Note: the PDK is modified. The flow below ran on IHP SG13G2 with a modified .lib file, in which the cells' delays, pin capacitances and power were randomly rescaled. The results are therefore not those of the original IHP SG13G2. The other PDK files (.lef, .gds, wire RC) are unchanged.

File: src/rtl/mem_view_sequencer.sv
`default_nettype none
// ============================================================================
// Module   : mem_view_sequencer
// Brief    : Steps a word address through imem/dmem on a divided tick or a
//            manual step, fetching each word for the display path.
// Revision : 1.0  initial release
// ============================================================================

module mem_view_sequencer #(
    parameter int FAST_BIT = 24,
    parameter int SLOW_BIT = 26,
    parameter int ADDR_W   = 5,
    parameter int DATA_W   = 32
) (
    input  logic              clk,
    input  logic              rst,
    input  logic              speed_sel,
    input  logic              mem_sel,
    input  logic              run,
    input  logic              step,
    output logic [ADDR_W-1:0] mem_addr,
    input  logic [DATA_W-1:0] imem_rdata,
    input  logic [DATA_W-1:0] dmem_rdata,
    output logic [ADDR_W-1:0] disp_addr,
    output logic [DATA_W-1:0] disp_data,
    output logic              disp_valid,
    output logic              wrap,
    output logic              busy
);

    typedef enum logic [1:0] {
        S_IDLE    = 2'd0,
        S_ISSUE   = 2'd1,
        S_CAPTURE = 2'd2
    } state_t;

    state_t              r_state;
    state_t              w_state_nxt;

    logic [SLOW_BIT:0]   r_div_cnt;
    logic                r_fast_q;
    logic                r_slow_q;
    logic                r_step_q;
    logic                r_mem_sel_q;
    logic                r_fetch_sel;
    logic                r_adv_pend;
    logic                r_ref_pend;
    logic [ADDR_W-1:0]   r_cur_addr;
    logic [ADDR_W-1:0]   r_disp_addr;
    logic [DATA_W-1:0]   r_disp_data;
    logic                r_disp_valid;
    logic                r_wrap;

    logic                w_tick;
    logic                w_adv_evt;
    logic                w_ref_evt;
    logic                w_load_zero;
    logic                w_load_inc;
    logic                w_capture;
    logic                w_adv_pend_nxt;
    logic                w_ref_pend_nxt;

    // Both bit histories are kept live so a speed change never fakes an edge.
    assign w_tick    = speed_sel ? (r_div_cnt[FAST_BIT] & ~r_fast_q)
                                 : (r_div_cnt[SLOW_BIT] & ~r_slow_q);
    assign w_adv_evt = run ? w_tick : (step & ~r_step_q);
    assign w_ref_evt = mem_sel ^ r_mem_sel_q;

    always_comb begin
        w_state_nxt    = r_state;
        w_load_zero    = 1'b0;
        w_load_inc     = 1'b0;
        w_capture      = 1'b0;
        w_ref_pend_nxt = r_ref_pend | w_ref_evt;
        // A pending refresh supersedes any advance request.
        w_adv_pend_nxt = (r_ref_pend | w_ref_evt) ? 1'b0 : (r_adv_pend | w_adv_evt);
        case (r_state)
            S_IDLE: begin
                if (r_ref_pend || w_ref_evt) begin
                    w_load_zero    = 1'b1;
                    w_ref_pend_nxt = 1'b0;
                    w_adv_pend_nxt = 1'b0;
                    w_state_nxt    = S_ISSUE;
                end else if (r_adv_pend || w_adv_evt) begin
                    w_load_inc     = 1'b1;
                    w_adv_pend_nxt = 1'b0;
                    w_state_nxt    = S_ISSUE;
                end
            end
            S_ISSUE: begin
                w_state_nxt = S_CAPTURE;
            end
            S_CAPTURE: begin
                w_capture   = 1'b1;
                w_state_nxt = S_IDLE;
            end
            default: begin
                w_state_nxt = S_IDLE;
            end
        endcase
    end

    always_ff @(posedge clk) begin
        if (rst) begin
            r_state <= S_IDLE;
        end else begin
            r_state <= w_state_nxt;
        end
    end

    always_ff @(posedge clk) begin
        if (rst) begin
            r_div_cnt    <= '0;
            r_fast_q     <= 1'b0;
            r_slow_q     <= 1'b0;
            r_step_q     <= 1'b0;
            r_mem_sel_q  <= mem_sel;
            r_fetch_sel  <= 1'b0;
            r_adv_pend   <= 1'b0;
            r_ref_pend   <= 1'b1;
            r_cur_addr   <= '0;
            r_disp_addr  <= '0;
            r_disp_data  <= '0;
            r_disp_valid <= 1'b0;
            r_wrap       <= 1'b0;
        end else begin
            r_div_cnt    <= r_div_cnt + 1'b1;
            r_fast_q     <= r_div_cnt[FAST_BIT];
            r_slow_q     <= r_div_cnt[SLOW_BIT];
            r_step_q     <= step;
            r_mem_sel_q  <= mem_sel;
            r_adv_pend   <= w_adv_pend_nxt;
            r_ref_pend   <= w_ref_pend_nxt;
            r_wrap       <= w_load_inc & (&r_cur_addr);
            r_disp_valid <= w_capture;
            if (w_load_zero) begin
                r_cur_addr <= '0;
            end else if (w_load_inc) begin
                r_cur_addr <= r_cur_addr + 1'b1;
            end
            // Freeze the memory choice while the address is on the port.
            if (r_state == S_ISSUE) begin
                r_fetch_sel <= r_mem_sel_q;
            end
            if (w_capture) begin
                r_disp_addr <= r_cur_addr;
                r_disp_data <= r_fetch_sel ? dmem_rdata : imem_rdata;
            end
        end
    end

    assign mem_addr   = r_cur_addr;
    assign disp_addr  = r_disp_addr;
    assign disp_data  = r_disp_data;
    assign disp_valid = r_disp_valid;
    assign wrap       = r_wrap;
    assign busy       = (r_state != S_IDLE);

endmodule

`default_nettype wire

File: config.mk
export PLATFORM = ihp-sg13g2
export DESIGN_NAME = mem_view_sequencer
export DESIGN_NICKNAME = d
export VERILOG_FILES = /design/src/rtl/mem_view_sequencer.sv
export SDC_FILE = /design/constraint.sdc
export NUM_CORES = 1
export LEC_CHECK = 0
export ABC_AREA = 0
export BUFFER_PORTS_ARGS = -buffer_cell sg13g2_buf_1
export CAP_MARGIN = 20
export CORE_ASPECT_RATIO = 1.75
export CORE_UTILIZATION = 53
export DETAILED_ROUTE_END_ITERATION = 6
export GPL_ROUTABILITY_DRIVEN = 0
export LIB_FILES = /design/modified/sg13g2_stdcell_typ_1p20V_25C.lib
export PLACE_DENSITY = 0.81
export SLEW_MARGIN = 10
export SYNTH_ARGS = -nofsm -noshare
export SYNTH_HDL_FRONTEND = slang
export SYNTH_SLANG_ARGS = --single-unit
export TNS_END_PERCENT = 100
File: constraint.sdc
create_clock -name clk -period 1.56 [get_ports clk]
set_clock_uncertainty 0.15 [all_clocks]
set_input_delay 0.468 -clock clk [delete_from_list [all_inputs] [get_ports clk]]
set_output_delay 0.468 -clock clk [all_outputs]
set_load 0.005 [all_outputs]
File: ihp-sg13g2_excerpts/config.mk
# Some lines of ihp-sg13g2/config.mk
# A value set with ?= is a default, which the design's own settings replace.
export DONT_USE_CELLS += \
sg13g2_lgcp_1 \
sg13g2_sighold \
sg13g2_slgcp_1 \
sg13g2_dfrbp_2
export CORE_MARGIN ?= 17.5
export PLACE_DENSITY ?= 0.65
export MIN_ROUTING_LAYER    ?= Metal2
export MAX_ROUTING_LAYER    ?= Metal5
File: ihp-sg13g2_excerpts/tech.lef
# Some lines of ihp-sg13g2/lef/sg13g2_tech.lef
LAYER Metal1
  TYPE ROUTING ;
  DIRECTION HORIZONTAL ;
  PITCH 0.42 ;
  WIDTH 0.16 ;
END Metal1
LAYER Metal2
  TYPE ROUTING ;
  DIRECTION VERTICAL ;
  PITCH 0.48 ;
  WIDTH 0.20 ;
END Metal2
LAYER Metal3
  TYPE ROUTING ;
  DIRECTION HORIZONTAL ;
  PITCH 0.42 ;
  WIDTH 0.20 ;
END Metal3
LAYER Metal4
  TYPE ROUTING ;
  DIRECTION VERTICAL ;
  PITCH 0.48 ;
  WIDTH 0.20 ;
END Metal4
LAYER Metal5
  TYPE ROUTING ;
  DIRECTION HORIZONTAL ;
  PITCH 0.42 ;
  WIDTH 0.20 ;
END Metal5
# Some lines of ihp-sg13g2/lef/sg13g2_stdcell.lef
SITE CoreSite
  CLASS CORE ;
  SIZE 0.48 BY 3.78 ;
END CoreSite
File: ihp-sg13g2_excerpts/setRC.tcl
# Some lines of ihp-sg13g2/setRC.tcl
# kohm/um and pF/um, for estimates until the routed wires are extracted.
set_layer_rc -layer Metal2 -resistance 2.53519E-03 -capacitance 1.69121E-04
set_layer_rc -layer Metal3 -resistance 1.54329E-03 -capacitance 1.82832E-04
set_layer_rc -layer Metal4 -resistance 6.31424E-04 -capacitance 1.66454E-04
set_layer_rc -layer Metal5 -resistance 6.84051E-04 -capacitance 8.57431E-05
set_wire_rc -signal -resistance 2.07259E-03 -capacitance 1.73072E-04
set_wire_rc -clock -resistance 2.48603E-03 -capacitance 1.44812E-04
File: ihp-sg13g2_excerpts/modified/cells.lib
/* Modified .lib (not the original IHP SG13G2 values) */
/* An excerpt, not the whole library; the values are the modified ones that the flow read. It holds,
   for a selection of cell families, the type with the most instances after synthesis (run 1). It
   also covers part of the worst setup path after synthesis (run 1). Some of that path's arcs have
   their delay table, with only the index points near the path's slews and loads. Of an arc's
   conditions, only those that set its delay on the path are kept. Further tables are examples, with
   their first few index points only. Other cells, attributes and tables are omitted. */
/* /design/modified/sg13g2_stdcell_typ_1p20V_25C.lib (modified) */
library (sg13g2_stdcell_typ_1p20V_25C) {
  delay_model : table_lookup;
  capacitive_load_unit (1,pf);
  leakage_power_unit : "1pW";
  time_unit : "1ns";
  voltage_unit : "1V";
  nom_voltage : 1.2;
  power_lut_template (POWER_7x7ds1) {
    variable_1 : input_transition_time;
    variable_2 : total_output_net_capacitance;
  }
  lu_table_template (TIMING_DELAY_7x7ds1) {
    variable_1 : input_net_transition;
    variable_2 : total_output_net_capacitance;
  }
  power_lut_template (passive_POWER_7x1ds1) {
    variable_1 : input_transition_time;
  }
  cell (sg13g2_a21oi_1) {
    area : 9.072;
    cell_leakage_power : 147.675;
    pin (Y) {
      direction : "output";
      function : "!((A1*A2)+B1)";
      max_capacitance : 0.3;
      timing () {
        related_pin : "A2";
        timing_sense : negative_unate;
        timing_type : combinational;
        cell_rise (TIMING_DELAY_7x7ds1) {
          index_1 ("0.0186, 0.0966");
          index_2 ("0.001, 0.0234");
          values ( \
            "0.0560444, 0.19018", \
            "0.084787, 0.22403" \
          );
        }
      }
    }
    pin (A1) {
      direction : "input";
      capacitance : 0.00289336;
      rise_capacitance : 0.00286648;
      fall_capacitance : 0.00292024;
    }
    pin (A2) {
      direction : "input";
      capacitance : 0.00292751;
      rise_capacitance : 0.00297199;
      fall_capacitance : 0.00288303;
    }
    pin (B1) {
      direction : "input";
      capacitance : 0.00276316;
      rise_capacitance : 0.00283085;
      fall_capacitance : 0.00269548;
    }
  }
  cell (sg13g2_and2_1) {
    area : 9.072;
    cell_leakage_power : 158.251;
    pin (X) {
      direction : "output";
      function : "(A*B)";
      max_capacitance : 0.3;
      timing () {
        related_pin : "A";
        timing_sense : positive_unate;
        timing_type : combinational;
        cell_rise (TIMING_DELAY_7x7ds1) {
          index_1 ("0.0186, 0.0966, 0.174");
          index_2 ("0.001, 0.0234, 0.039");
          values ( \
            "0.0901646, 0.183712, 0.243148", \
            "0.133943, 0.228813, 0.288146", \
            "0.162671, 0.258665, 0.318305" \
          );
        }
      }
    }
    pin (A) {
      direction : "input";
      capacitance : 0.00358501;
      rise_capacitance : 0.00358756;
      fall_capacitance : 0.00358244;
    }
    pin (B) {
      direction : "input";
      capacitance : 0.00357593;
      rise_capacitance : 0.00365119;
      fall_capacitance : 0.00350066;
    }
  }
  cell (sg13g2_buf_1) {
    area : 7.2576;
    cell_leakage_power : 211.809;
    pin (X) {
      direction : "output";
      function : "A";
      max_capacitance : 0.3;
      timing () {
        related_pin : "A";
        timing_sense : positive_unate;
        timing_type : combinational;
        cell_rise (TIMING_DELAY_7x7ds1) {
          index_1 ("0.0186, 0.0966, 0.174");
          index_2 ("0.0234, 0.039");
          values ( \
            "0.0945583, 0.130291", \
            "0.122367, 0.158157", \
            "0.140039, 0.175761" \
          );
        }
      }
    }
    pin (A) {
      direction : "input";
      capacitance : 0.00269343;
      rise_capacitance : 0.00272835;
      fall_capacitance : 0.00265852;
    }
  }
  cell (sg13g2_dfrbpq_1) {
    area : 48.9888;
    cell_leakage_power : 704.512;
    pin (Q) {
      direction : "output";
      function : "IQ";
      max_capacitance : 0.3;
      timing () {
        related_pin : "CLK";
        timing_sense : non_unate;
        timing_type : rising_edge;
        cell_rise (TIMING_DELAY_7x7ds1) {
          index_1 ("0.0186, 0.0966");
          index_2 ("0.001, 0.0234");
          values ( \
            "0.129739, 0.183891", \
            "0.160923, 0.215553" \
          );
        }
      }
    }
    pin (CLK) {
      direction : "input";
      capacitance : 0.00337901;
      rise_capacitance : 0.00362261;
      fall_capacitance : 0.00309481;
      internal_power () {
        rise_power (passive_POWER_7x1ds1) {
          index_1 ("0.0186, 0.0966");
          values ( \
            "0.013698, 0.013219" \
          );
        }
      }
    }
    pin (D) {
      direction : "input";
      capacitance : 0.00173194;
      rise_capacitance : 0.00171963;
      fall_capacitance : 0.00174426;
    }
    pin (RESET_B) {
      direction : "input";
      capacitance : 0.00620573;
      rise_capacitance : 0.00621784;
      fall_capacitance : 0.00619562;
    }
    ff (IQ,IQN) {
      clear : "RESET_B'";
      clocked_on : "CLK";
      next_state : "D";
    }
  }
  cell (sg13g2_inv_1) {
    area : 5.4432;
    cell_leakage_power : 114.666;
    pin (Y) {
      direction : "output";
      function : "!(A)";
      max_capacitance : 0.3;
      timing () {
        related_pin : "A";
        timing_sense : negative_unate;
        timing_type : combinational;
        cell_rise (TIMING_DELAY_7x7ds1) {
          index_1 ("0.0186, 0.0966");
          index_2 ("0.001, 0.0234");
          values ( \
            "0.0257059, 0.106121", \
            "0.0497917, 0.159224" \
          );
        }
      }
    }
    pin (A) {
      direction : "input";
      capacitance : 0.00321154;
      rise_capacitance : 0.0032695;
      fall_capacitance : 0.0031536;
    }
  }
  cell (sg13g2_mux2_1) {
    area : 18.144;
    cell_leakage_power : 381.825;
    pin (X) {
      direction : "output";
      function : "(!S*A0)+(S*A1)";
      max_capacitance : 0.3;
      timing () {
        related_pin : "A0";
        timing_sense : positive_unate;
        timing_type : combinational;
        cell_rise (TIMING_DELAY_7x7ds1) {
          index_1 ("0.0186, 0.0966");
          index_2 ("0.001, 0.0234, 0.039");
          values ( \
            "0.0730967, 0.138437, 0.179507", \
            "0.105955, 0.171603, 0.212762" \
          );
        }
      }
      internal_power () {
        related_pin : "S";
        rise_power (POWER_7x7ds1) {
          index_1 ("0.0186, 0.0966");
          index_2 ("0.001, 0.0234, 0.039");
          values ( \
            "0.0116183, 0.0121054, 0.0121406", \
            "0.0115014, 0.0119638, 0.0120386" \
          );
        }
      }
    }
    pin (A0) {
      direction : "input";
      capacitance : 0.00314202;
      rise_capacitance : 0.00319;
      fall_capacitance : 0.00309403;
    }
    pin (A1) {
      direction : "input";
      capacitance : 0.00325961;
      rise_capacitance : 0.0033074;
      fall_capacitance : 0.00321182;
    }
    pin (S) {
      direction : "input";
      capacitance : 0.00570685;
      rise_capacitance : 0.00575915;
      fall_capacitance : 0.00565455;
    }
  }
  cell (sg13g2_nand2_1) {
    area : 7.2576;
    cell_leakage_power : 148.679;
    pin (Y) {
      direction : "output";
      function : "!(A*B)";
      max_capacitance : 0.3;
    }
    pin (A) {
      direction : "input";
      capacitance : 0.00372285;
      rise_capacitance : 0.00377666;
      fall_capacitance : 0.00366904;
    }
    pin (B) {
      direction : "input";
      capacitance : 0.00384177;
      rise_capacitance : 0.00399388;
      fall_capacitance : 0.00368966;
    }
  }
  cell (sg13g2_nand3_1) {
    area : 9.072;
    pin (Y) {
      direction : "output";
      function : "!(A*B*C)";
      max_capacitance : 0.3;
      timing () {
        related_pin : "B";
        timing_sense : negative_unate;
        timing_type : combinational;
        cell_fall (TIMING_DELAY_7x7ds1) {
          index_1 ("0.0966, 0.174");
          index_2 ("0.001, 0.0234, 0.039");
          values ( \
            "0.0975401, 0.27437, 0.389338", \
            "0.118617, 0.313172, 0.430147" \
          );
        }
      }
    }
    pin (A) {
      direction : "input";
      capacitance : 0.0037149;
      rise_capacitance : 0.0037613;
      fall_capacitance : 0.0036685;
    }
    pin (B) {
      direction : "input";
      capacitance : 0.00388224;
      rise_capacitance : 0.00401823;
      fall_capacitance : 0.00374625;
    }
    pin (C) {
      direction : "input";
      capacitance : 0.00384313;
      rise_capacitance : 0.00399932;
      fall_capacitance : 0.00368694;
    }
  }
  cell (sg13g2_nor2_1) {
    area : 7.2576;
    cell_leakage_power : 181.602;
    pin (Y) {
      direction : "output";
      function : "!(A+B)";
      max_capacitance : 0.3;
      internal_power () {
        related_pin : "B";
        rise_power (POWER_7x7ds1) {
          index_1 ("0.0186, 0.0966");
          index_2 ("0.001, 0.0234, 0.039");
          values ( \
            "0.00231879, 0.0027525, 0.0027551", \
            "0.0022322, 0.00248956, 0.00252643" \
          );
        }
      }
    }
    pin (A) {
      direction : "input";
      capacitance : 0.00364882;
      rise_capacitance : 0.00361462;
      fall_capacitance : 0.00368302;
    }
    pin (B) {
      direction : "input";
      capacitance : 0.00350287;
      rise_capacitance : 0.00359132;
      fall_capacitance : 0.00341441;
    }
  }
  cell (sg13g2_nor2b_1) {
    area : 9.072;
    pin (Y) {
      direction : "output";
      function : "!(A+!B_N)";
      max_capacitance : 0.3;
      timing () {
        related_pin : "B_N";
        timing_sense : positive_unate;
        timing_type : combinational;
        cell_rise (TIMING_DELAY_7x7ds1) {
          index_1 ("0.0186, 0.0966");
          index_2 ("0.001, 0.0234");
          values ( \
            "0.053199, 0.150367", \
            "0.0780175, 0.175369" \
          );
        }
      }
    }
    pin (A) {
      direction : "input";
      capacitance : 0.00350818;
      rise_capacitance : 0.00359686;
      fall_capacitance : 0.0034195;
    }
    pin (B_N) {
      direction : "input";
      capacitance : 0.00271912;
      rise_capacitance : 0.00275536;
      fall_capacitance : 0.00268289;
    }
  }
  cell (sg13g2_o21ai_1) {
    area : 9.072;
    cell_leakage_power : 255.813;
    pin (Y) {
      direction : "output";
      function : "!((A1+A2)*B1)";
      max_capacitance : 0.3;
      timing () {
        related_pin : "A1";
        timing_sense : negative_unate;
        timing_type : combinational;
        cell_rise (TIMING_DELAY_7x7ds1) {
          index_1 ("0.0186, 0.0966");
          index_2 ("0.001, 0.0234, 0.039");
          values ( \
            "0.0608258, 0.203501, 0.301195", \
            "0.086767, 0.232989, 0.330942" \
          );
        }
      }
    }
    pin (A1) {
      direction : "input";
      capacitance : 0.00458531;
      rise_capacitance : 0.00471128;
      fall_capacitance : 0.00445933;
    }
    pin (A2) {
      direction : "input";
      capacitance : 0.00454322;
      rise_capacitance : 0.00479745;
      fall_capacitance : 0.00428898;
    }
    pin (B1) {
      direction : "input";
      capacitance : 0.0043651;
      rise_capacitance : 0.00448748;
      fall_capacitance : 0.00424271;
    }
  }
  cell (sg13g2_or3_1) {
    area : 12.7008;
    pin (X) {
      direction : "output";
      function : "(A+B+C)";
      max_capacitance : 0.3;
      timing () {
        related_pin : "C";
        timing_sense : positive_unate;
        timing_type : combinational;
        cell_fall (TIMING_DELAY_7x7ds1) {
          index_1 ("0.0966, 0.174, 0.3294");
          index_2 ("0.001, 0.0234, 0.039");
          values ( \
            "0.127174, 0.195008, 0.229303", \
            "0.147929, 0.216939, 0.251658", \
            "0.179447, 0.250433, 0.285214" \
          );
        }
      }
    }
    pin (A) {
      direction : "input";
      capacitance : 0.00254235;
      rise_capacitance : 0.00255271;
      fall_capacitance : 0.00253199;
    }
    pin (B) {
      direction : "input";
      capacitance : 0.00247708;
      rise_capacitance : 0.00251309;
      fall_capacitance : 0.00244106;
    }
    pin (C) {
      direction : "input";
      capacitance : 0.00235502;
      rise_capacitance : 0.0024494;
      fall_capacitance : 0.00226064;
    }
  }
  cell (sg13g2_or4_1) {
    area : 14.5152;
    cell_leakage_power : 201.057;
    pin (X) {
      direction : "output";
      function : "(A+B+C+D)";
      max_capacitance : 0.3;
    }
    pin (A) {
      direction : "input";
      capacitance : 0.00253609;
      rise_capacitance : 0.002549;
      fall_capacitance : 0.00252319;
    }
    pin (B) {
      direction : "input";
      capacitance : 0.00244721;
      rise_capacitance : 0.00248161;
      fall_capacitance : 0.00241282;
    }
    pin (C) {
      direction : "input";
      capacitance : 0.0024151;
      rise_capacitance : 0.00246506;
      fall_capacitance : 0.00236515;
    }
    pin (D) {
      direction : "input";
      capacitance : 0.00233464;
      rise_capacitance : 0.00243684;
      fall_capacitance : 0.00223245;
    }
  }
  cell (sg13g2_tiehi) {
    area : 7.2576;
    cell_leakage_power : 69.0987;
    pin (L_HI) {
      direction : "output";
      function : "1";
    }
  }
  cell (sg13g2_xnor2_1) {
    area : 14.5152;
    pin (Y) {
      direction : "output";
      function : "!(A^B)";
      max_capacitance : 0.3;
      timing () {
        related_pin : "B";
        timing_sense : positive_unate;
        timing_type : combinational;
        when : "A";
        cell_rise (TIMING_DELAY_7x7ds1) {
          index_1 ("0.0186, 0.0966");
          index_2 ("0.001, 0.0234, 0.039");
          values ( \
            "0.0721562, 0.14299, 0.188366", \
            "0.106351, 0.178782, 0.22458" \
          );
        }
      }
    }
    pin (A) {
      direction : "input";
      capacitance : 0.0062964;
      rise_capacitance : 0.00633358;
      fall_capacitance : 0.00625923;
    }
    pin (B) {
      direction : "input";
      capacitance : 0.00569891;
      rise_capacitance : 0.00572276;
      fall_capacitance : 0.00567505;
    }
  }
  cell (sg13g2_xor2_1) {
    area : 14.5152;
    cell_leakage_power : 332.671;
    pin (X) {
      direction : "output";
      function : "(A^B)";
      max_capacitance : 0.3;
    }
    pin (A) {
      direction : "input";
      capacitance : 0.0064347;
      rise_capacitance : 0.00651129;
      fall_capacitance : 0.00635811;
    }
    pin (B) {
      direction : "input";
      capacitance : 0.00575188;
      rise_capacitance : 0.00584278;
      fall_capacitance : 0.00566098;
    }
  }
}
# results with the modified .lib
# After elaboration in Yosys (flattened, before gate mapping)
# Index checks and enable logic that the tools add are counted.
[totals]
rom_bits = 0
register_bits = 80
ram_bits = 0
mem_count = 0
wordCells = 53
latch_bits = 0
inputBits = 70
[op_classes]
add_sub_neg = 2
reduce_logical = 6
muxes = 18
div_mod_pow = 0
n_mul = 0
n_eq_ne = 3
order_cmp = 0
n_bitwise = 10
shift = 0
[op_table]
columns = ["operator", "n"]
rows = [
  ["two-way mux 32 bit", 1],
  ["adder 27 x 1 -> 27 bit, second input constant", 1],
  ["two-way mux 1 bit", 14],
  ["adder 5 x 1 -> 5 bit, second input constant", 1],
  ["AND reduction 5 bit", 1],
  ["bitwise AND 1 bit", 4],
  ["two-way mux 2 bit", 2],
  ["case mux 2 bit (2 select lines)", 1],
  ["!= test 3 bit, second input constant", 1],
  ["NOT 1 bit", 3],
  ["equality test 2 x 1 -> 1 bit, second input constant", 1],
  ["equality test 2 bit, second input constant", 1],
  ["zero test 2 bit", 1],
  ["logical OR 1 bit", 2],
  ["bitwise OR 1 bit", 2],
  ["nonzero test 2 bit", 1],
  ["OR reduction 2 bit", 1],
  ["bitwise XOR 1 bit", 1],
]

# Depth between registers and ports, before layout
# Gate-level depths: netlist (run 1).
[logic_depth]
word_depth = 9
mapped_depth = 6

# Worst setup path before layout (run 1)
# OpenSTA, ideal clock, no wires.
[synth_timing]
kind = "input-to-reg"
startpoint = "input port mem_sel"
endpoint = "register r_cur_addr[2] (netlist: mem_addr[2])"
required_ns = 1.303
stages = 6
path_slack_ns = 0.162
setup_time_ns = 0.107
t_arrival_ns = 1.140
n_path_buf = 1
path_cell_list = "xnor2_1 -> nor2b_1 -> buf_1 -> nand3_1 -> or3_1 -> a21oi_1"
[synth_between]
elab_chain_cells = 5
elab_cells_between_ends = 7
[synth_lines]
columns = ["element", "line_no", "source"]
rows = [
  ["start: declaration", "18", "input logic mem_sel,"],
  ["bitwise XOR 1 bit (*)", "67", "assign w_ref_evt = mem_sel ^ r_mem_sel_q;"],
  ["logical OR 1 bit (*)", "79", "if (r_ref_pend || w_ref_evt) begin"],
  ["two-way mux 1 bit", "79", ""],
  ["two-way mux 1 bit", "77", "case (r_state)"],
  ["OR reduction 2 bit (no source line)", "-", ""],
  ["end signal: assignment", "139", "r_cur_addr <= r_cur_addr + 1'b1;"],
  ["end: declaration", "48", "logic [ADDR_W-1:0] r_cur_addr;"],
]
# Every way passes the cells marked *; elsewhere a longest branch is shown, timed or not.
# A chain may end at the register's enable or synchronous reset.

# Worst setup path after layout (run 1)
[layout_timing]
startpoint = "register r_state[0]"
endpoint = "output port busy"
[layout_between]
elab_chain_cells = 1
[layout_lines]
columns = ["element", "line_no", "source"]
rows = [
  ["start: declaration", "37", "state_t r_state;"],
  ["start signal: assignment", "107", "r_state <= w_state_nxt;"],
  ["nonzero test 2 bit", "157", "assign busy = (r_state != S_IDLE);"],
  ["end: declaration", "28", "output logic busy"],
]
# No other way between the ends.

# Use of the excerpt's cells after synthesis (run 1)
[synth_cell_usage]
columns = ["cell_type", "n", "total_area_um2"]
rows = [
  ["nor2_1", 97, 704.0],
  ["dfrbpq_1", 80, 3919.1],
  ["mux2_1", 35, 635.0],
  ["buf_1", 23, 166.9],
  ["nand2_1", 23, 166.9],
  ["xor2_1", 18, 261.3],
  ["nand3_1", 14, 127.0],
  ["and2_1", 9, 81.6],
  ["a21oi_1", 8, 72.6],
  ["inv_1", 8, 43.5],
  ["xnor2_1", 7, 101.6],
  ["nor2b_1", 7, 63.5],
  ["o21ai_1", 6, 54.4],
  ["or4_1", 3, 43.5],
  ["or3_1", 2, 25.4],
  ["tiehi", 1, 7.3],
  ["types not in the excerpt (12)", 61, 651.3],
  ["total", 402, 7125.1],
]

# Worst setup path after synthesis (run 1), arc by arc
# OpenSTA, ideal clock, no wires.
[synth_launch]
kind = "input-to-reg"
port_arrival_ns = 0.4680
[synth_arcs]
columns = ["cell_type", "pins", "edges", "input_slew_ns", "fanout", "load_pF", "cell_delay_ns", "out_arrival_ns"]
rows = [
  ["xnor2_1", "B to Y", "rise to rise", 0.0000, 2, 0.0058, 0.0791, 0.5471],
  ["nor2b_1", "B_N to Y", "rise to rise", 0.0843, 2, 0.0067, 0.0990, 0.6461],
  ["buf_1", "A to X", "rise to rise", 0.0556, 10, 0.0374, 0.1398, 0.7859],
  ["nand3_1", "B to Y", "rise to fall", 0.1313, 2, 0.0066, 0.1528, 0.9386],
  ["or3_1", "C to X", "fall to fall", 0.1103, 1, 0.0029, 0.1366, 1.0752],
  ["a21oi_1", "A2 to Y", "fall to rise", 0.0314, 1, 0.0017, 0.0651, 1.1403],
]
[synth_capture]
t_arrival_ns = 1.1403
required_ns = 1.3027
path_slack_ns = 0.1624

# results with the modified .lib
==> impl_metrics.tcl, run 1 <==
set metrics [dict create \
    cts_buffers 17 \
    cp.required_ps 940 \
    area_growth_pct 31.58 \
    num_vias 3267 \
    yosysSeqAreaShare 0.5500 \
    cts_max_level 4 \
    power_leakage_nw 402.2 \
    cts_sinks 80 \
    fin_crit_ps 1453 \
    peakVddDrop_mv 7.442 \
    diodes 0 \
    nWellTaps 0 \
    ant_nets 0 \
    start_kind "register" \
    dr.first_iter.drc_count 186 \
    hp-class "reg -> reg" \
    relSlewSlack 0.8806 \
    p_clk_frac 0.459 \
    rsz0062_at_grt "true" \
    die_x_um 122.6 \
    power.density_nw_per_um2 800.9 \
    grt-ovfl-total 0 \
    cp-end-kind "primary output" \
    place_inst 607 \
    dr.pass1.iters 4 \
    grt_usage 0.08386 \
    wire_per_inst_um 21.61 \
    start_util 0.5394 \
    synthDistinctLibCells 28 \
    dieHeight_um 188.4 \
    clock_path_buffers 2 \
    synth.cell_area_um2 7125 \
    reg2reg_setup_slack_ps 130 \
    cp_num_cells 3 \
    critPathArrivalTime_ps 830 \
    min_to "disp_data[25]" \
    syn_inst 402 \
    critical_path_class "reg -> out" \
    status "finished with violations" \
    rr_worst_depth 6 \
    io_buffers 114 \
    cpLargestDelayFamily "buffers and inverters" \
    reg2reg_to "r_div_cnt[26]" \
    crit_buf_inv 2 \
    avgSynthCellArea_um2 17.72 \
    synthFlopType "dfrbpq_1" \
    drc 0 \
    cts_tree "built" \
    whs_path_depth 2 \
    timing.final.crit_share 0.9313 \
    hold_violations 0 \
    worst_path_largest_cell_delay_ps 170 \
    final_cells 624 \
    via_per_inst 5.236 \
    fin_nets 696 \
    finalSetupTns_ps 0 \
    grt_pass1_vias 3224 \
    pwr-share-seq 0.482 \
    cap_viol_max_count 0 \
    grt_start_max_net_pins 17 \
    yosys_warnings 1 \
    violations "fanout limit" \
    cp_max_fo 7 \
    cts_setup_buffers 0 \
    root_buffer "buf_8" \
    rows 40 \
    synth-seq-cells 80 \
    dp_hpwl_um 10870 \
    final_max_slew_viol_count 0 \
    setup_violations 0 \
    core_um2 13210 \
    p_sw_mw 0.9678 \
    grt_pass1_wl_um 21330 \
    path_cells "nor2_1 -> inv_2 -> buf_1" \
    insertion_delay_ps 260 \
    antenna_found_initial 0 \
    drv_fanout 1 \
    cp_slowest_cell "nor2_1" \
    ioPinCount 115 \
    r2r-start "r_div_cnt[5]" \
    combPwrFrac 0.060 \
    min_from "disp_data[25]" \
    wirelength_um 13480 \
    drive_above_1_share 0.04167 \
    clk_pin_slew_ps 20 \
    die-area_um2 23100 \
    max_freq_ghz 0.6883 \
    power.internal_mw 6.541 \
    switching_share 0.1289 \
    worst_pin_slew_ps 299.4 \
]
## cell usage after synthesis (2+ instances only)
library cell | count | share of area
or4_1 | 3 | 0.0061
nand4_1 | 11 | 0.017
and2_1 | 9 | 0.011
nor3_1 | 35 | 0.045
o21ai_1 | 6 | 0.0076
xor2_1 | 18 | 0.037
a22oi_1 | 2 | 0.0030
nor2_1 | 97 | 0.099
buf_1 | 23 | 0.023
mux2_1 | 35 | 0.089
and4_1 | 3 | 0.0061
nor4_2 | 2 | 0.0061
xnor2_1 | 7 | 0.014
nand3_1 | 14 | 0.018
nand2b_1 | 2 | 0.0025
dfrbpq_1 | 80 | 0.55
nand2_1 | 23 | 0.023
a21oi_1 | 8 | 0.010
or3_1 | 2 | 0.0036
inv_1 | 8 | 0.0061
nor2b_1 | 7 | 0.0089
## layout make-up
cell class,instances,area [um2]
fill,631,3834
clock buffer,17,749.3
timing repair buffer,150,1112
tie,80,580.6
inverter,8,45.36
sequential,80,3919
multi-input combinational,289,2968
## timing repair
item,in CTS,in global routing
setup endpoints to repair,0,3
hold buffers,0,0
gates resized for setup,0,2
## worst register-to-register path: stages (launching register included)
cell and delay [ps]:
dfrbpq_1 190, nand4_1 250, nor4_2 280, buf_8 130, nand4_1 150, xor2_1 150, nor2_1 50
## stage by stage
stage	instance area [um2]	util	setup slack (ps)	hold WS (ps)	power [mW]
3_5_place_dp	8620	0.6526	21.66	91.44	4.085
4_1_cts	9370	0.7093	25.51	97.49	7.544
5_1_grt	9375	0.7098	1.030	106.4	7.676
6_report	9375	0.7098	107.2	95.27	7.509
3_3_place_gp	8620	0.6526	23.98	86.74	4.071
2_1_floorplan	7699	-	162.4	77.08	3.903
## placed cells by master, fill, tap and decap left out, drive strengths merged, types with 2 or more instances in the layout
cell,count
buf,167
nor2,97
dfrbpq,80
tiehi,80
mux2,35
nor3,35
nand2,23
xor2,18
nand3,14
nand4,11
and2,9
a21oi,8
inv,8
nor2b,7
xnor2,7
o21ai,6
and4,3
or4,3
nor4,3
nand2b,2
or3,2
a22oi,2
## state kept, by name, indices dropped and copies added (netlist names)
signal,cells
disp_addr,5
disp_data,32
disp_valid,1
mem_addr,5
r_adv_pend,1
r_div_cnt,27
r_fast_q,1
r_fetch_sel,1
r_mem_sel_q,1
r_ref_pend,1
r_slow_q,1
r_state,2
r_step_q,1
wrap,1
## kinds of logic (layout without fill, tap and decap cells)
family                    Yosys count  after routing  share of synthesized area
xor gates and xnor gates           25             25                    0.05093
and+or+nand+nor                   211            211                     0.2513
other                               1             80                   0.001019
AOI/OAI and AO/OA                  18             18                    0.02469
muxes                              35             35                    0.08913
buffers and inverters              32            175                    0.03285
DFF                                80             80                     0.5500
## routing by layer
layer,GRT usage,wire length (um)
Metal5,0,0
Metal4,0.002215,423
Metal3,0.1076,4974
Metal2,0.2443,8085
## power by group through the flow
stage / clock network (mW) / registers, mW / logic [mW]
after global placement: 0 / 3.64 / 0.434
after CTS: 3.48 / 3.62 / 0.448
after floorplan: 0 / 3.63 / 0.269
final: 3.44 / 3.62 / 0.448
after detailed placement: 0 / 3.64 / 0.444
after global routing: 3.56 / 3.62 / 0.493
## how the worst max path moves through the flow
| stage | start | endpoint |
|---|---|---|
| after floorplan | mem_sel | mem_addr[2] |
| after global placement | speed_sel | mem_addr[0] |
| after detailed placement | speed_sel | mem_addr[0] |
| after CTS | r_state[1] | busy |
| after global routing | r_div_cnt[2] | r_div_cnt[14] |
| final | r_state[0] | busy |
Power figures use the tool's default switching activity.
==> run 2: changes to the inputs <==
- CORE_UTILIZATION: 53 -> 54
- CTS_BUF_LIST: unset -> sg13g2_buf_8
- GPL_TIMING_DRIVEN: unset -> 0
- PLACE_DENSITY: 0.81 -> 0.83
# results with the modified .lib
==> run 2 against run 1 <==
The run still ends with fanout limit unresolved; die area shrank 1.4%; utilization grew 0.62 points; wire length increased by 7.5%; global-route usage rose by 0.73 points; first-iteration DRC count increased by 13%; via count increased by 3.3%; non-clock buffer count grew 14; sequential cell count unchanged; maximum frequency shrank 1.5%.
==> impl_metrics.tcl, run 2 (same netlist as run 1, synthesis figures left out) <==
set metrics [dict create \
    rows 39 \
    mostFrequentLayoutCells "buf_1, nor2_1, dfrbpq_1, tiehi" \
    layout_commonest_cell "buf_1" \
    antenna_found_initial 0 \
    peakVddDrop_mv 6.183 \
    grt_usage 0.09113 \
    hold_violations 0 \
    timing.final.crit_share 0.9459 \
    via_per_inst 5.288 \
    dr.first_iter.drc_count 211 \
    power.internal_mw 5.234 \
    grt_pass1_vias 3366 \
    drive_above_1_share 0.03448 \
    io_buffers 114 \
    pwr-share-seq 0.595 \
    cts_sinks 80 \
    p_total_mw 6.065 \
    grt-ovfl-total 0 \
    violations "fanout limit" \
    hp-class "reg -> reg" \
    status "finished with violations" \
    cap_viol_max_count 0 \
    grt_pass1_wl_um 22330 \
    dr.pass1.iters 4 \
    wire_per_inst_um 22.73 \
    relSlewSlack 0.8974 \
    root_buffer "buf_8" \
    wl_metal2_um 8677 \
    diodes 0 \
    dr_wl_metal4_um 804 \
    cp_slowest_cell "a221oi_1" \
    start_util 0.5594 \
    combPwrFrac 0.077 \
    switching_share 0.1369 \
    hold_buffers 0 \
    p_sw_mw 0.8305 \
    cts_tree "built" \
    largest_reg_flops 32 \
    rsz0062_at_grt "false" \
    drv_fanout 1 \
    cp.required_ps 1500 \
    cp_max_fo 8 \
    cts_buffers 17 \
    worst_path_largest_cell_delay_ps 250 \
    die-area_um2 22780 \
    fin_crit_ps 1476 \
    fin_nets 710 \
    dp_hpwl_um 11820 \
    finalSetupTns_ps 0 \
    insertion_delay_ps 200 \
    start_kind "primary input" \
    dieHeight_um 187.0 \
    utilization 0.7160 \
    power.density_nw_per_um2 665.1 \
    nWellTaps 0 \
    p_clk_frac 0.327 \
    drc 0 \
    cp-end-kind "register" \
    clk_pin_slew_ps 20 \
    critical_path_class "in -> reg" \
    cp_common_cell "buf_1" \
    cts_max_level 4 \
    clock_path_buffers 2 \
    wirelength_um 14500 \
    num_vias 3374 \
    path_cells "buf_1 -> nand3b_1 -> o21ai_1 -> a221oi_1 -> buf_1 -> buf_1 -> mux2_1 -> nand2_1" \
    core_um2 12740 \
    max_freq_ghz 0.6777 \
    ant_nets 0 \
    worst_pin_slew_ps 257.3 \
    power_leakage_nw 370.6 \
    ioPinCount 115 \
    worst_hold_slack_ps 95.97 \
    grt_start_max_net_pins 17 \
    critPathArrivalTime_ps 1410 \
    metal3_length_um 5018 \
    area_growth_pct 27.99 \
    final_max_slew_viol_count 0 \
    die_x_um 121.8 \
    setup_violations 0 \
]
run 2: cell types whose count changed in the layout (fill, tap and decap cells not counted):
cell     change
buf_1       +16
buf_16      -16
buf_8       +16
buf_2        -2
inv_1        +1
inv_2        -1
nand2_1      +1
nand2_2      -1
run 2: worst max-delay path, delay by kind of cell:
family          cells  cell delay, ps
compound gates      2             300
simple gates        2             100
mux                 1             190
buf+inv             3             350
run 2: area by class of cell:
| type | count | area (um2) |
|---|---|---|
| Tie cell | 80 | 580.6 |
| Multi-Input combinational cell | 289 | 2965 |
| Buffer | 24 | 190.5 |
| Fill cell | 608 | 3618 |
| Sequential cell | 80 | 3919 |
| Timing Repair Buffer | 140 | 1020 |
| Clock buffer | 17 | 401.0 |
| Inverter | 8 | 43.55 |
run 2: metrics by stage:
stage                     setup slack, ps  instance area [um2]  std cells
after floorplan                     162.4                 7699        481
after global placement             -55.25                 8526        595
after global routing                7.992                 9119        638
after detailed placement           -133.5                 8678        616
final                               84.34                 9119        638
after CTS                           52.40                 9110        637
run 2: worst paths after layout:
| check | startpoint | endpoint | slack, ps | cells after the start |
|---|---|---|---|---|
| worst max-delay path | speed_sel | mem_addr[0] | 80 | 8 |
| worst min-delay path | disp_data[26] | disp_data[26] | 100 | 2 |
| worst max register to register | r_div_cnt[0] | r_div_cnt[14] | 120 | 7 |
| worst min register to register | disp_data[26] | disp_data[26] | 100 | 2 |
run 2: routing by layer:
layer   vias up  track usage  share of wire
Metal1     1810            -              -
Metal2     1448       0.2662           0.60
Metal3      116       0.1120           0.35
Metal4        0     0.002843          0.055
Metal5        -            0              0
run 2: what timing repair did:
action                     4_1_cts  5_1_grt
setup endpoints to repair        8        6
resized for setup                0        1
setup buffers                    4        0
pin swaps                        1        2
run 2: power by group through the flow:
| stage | combinational, mW | sequential (mW) | clock [mW] |
|---|---|---|---|
| after floorplan | 0.269 | 3.63 | 0 |
| after global placement | 0.428 | 3.63 | 0 |
| after detailed placement | 0.463 | 3.64 | 0 |
| after CTS | 0.465 | 3.61 | 2.02 |
| after global routing | 0.512 | 3.62 | 2.10 |
| final | 0.468 | 3.61 | 1.99 |
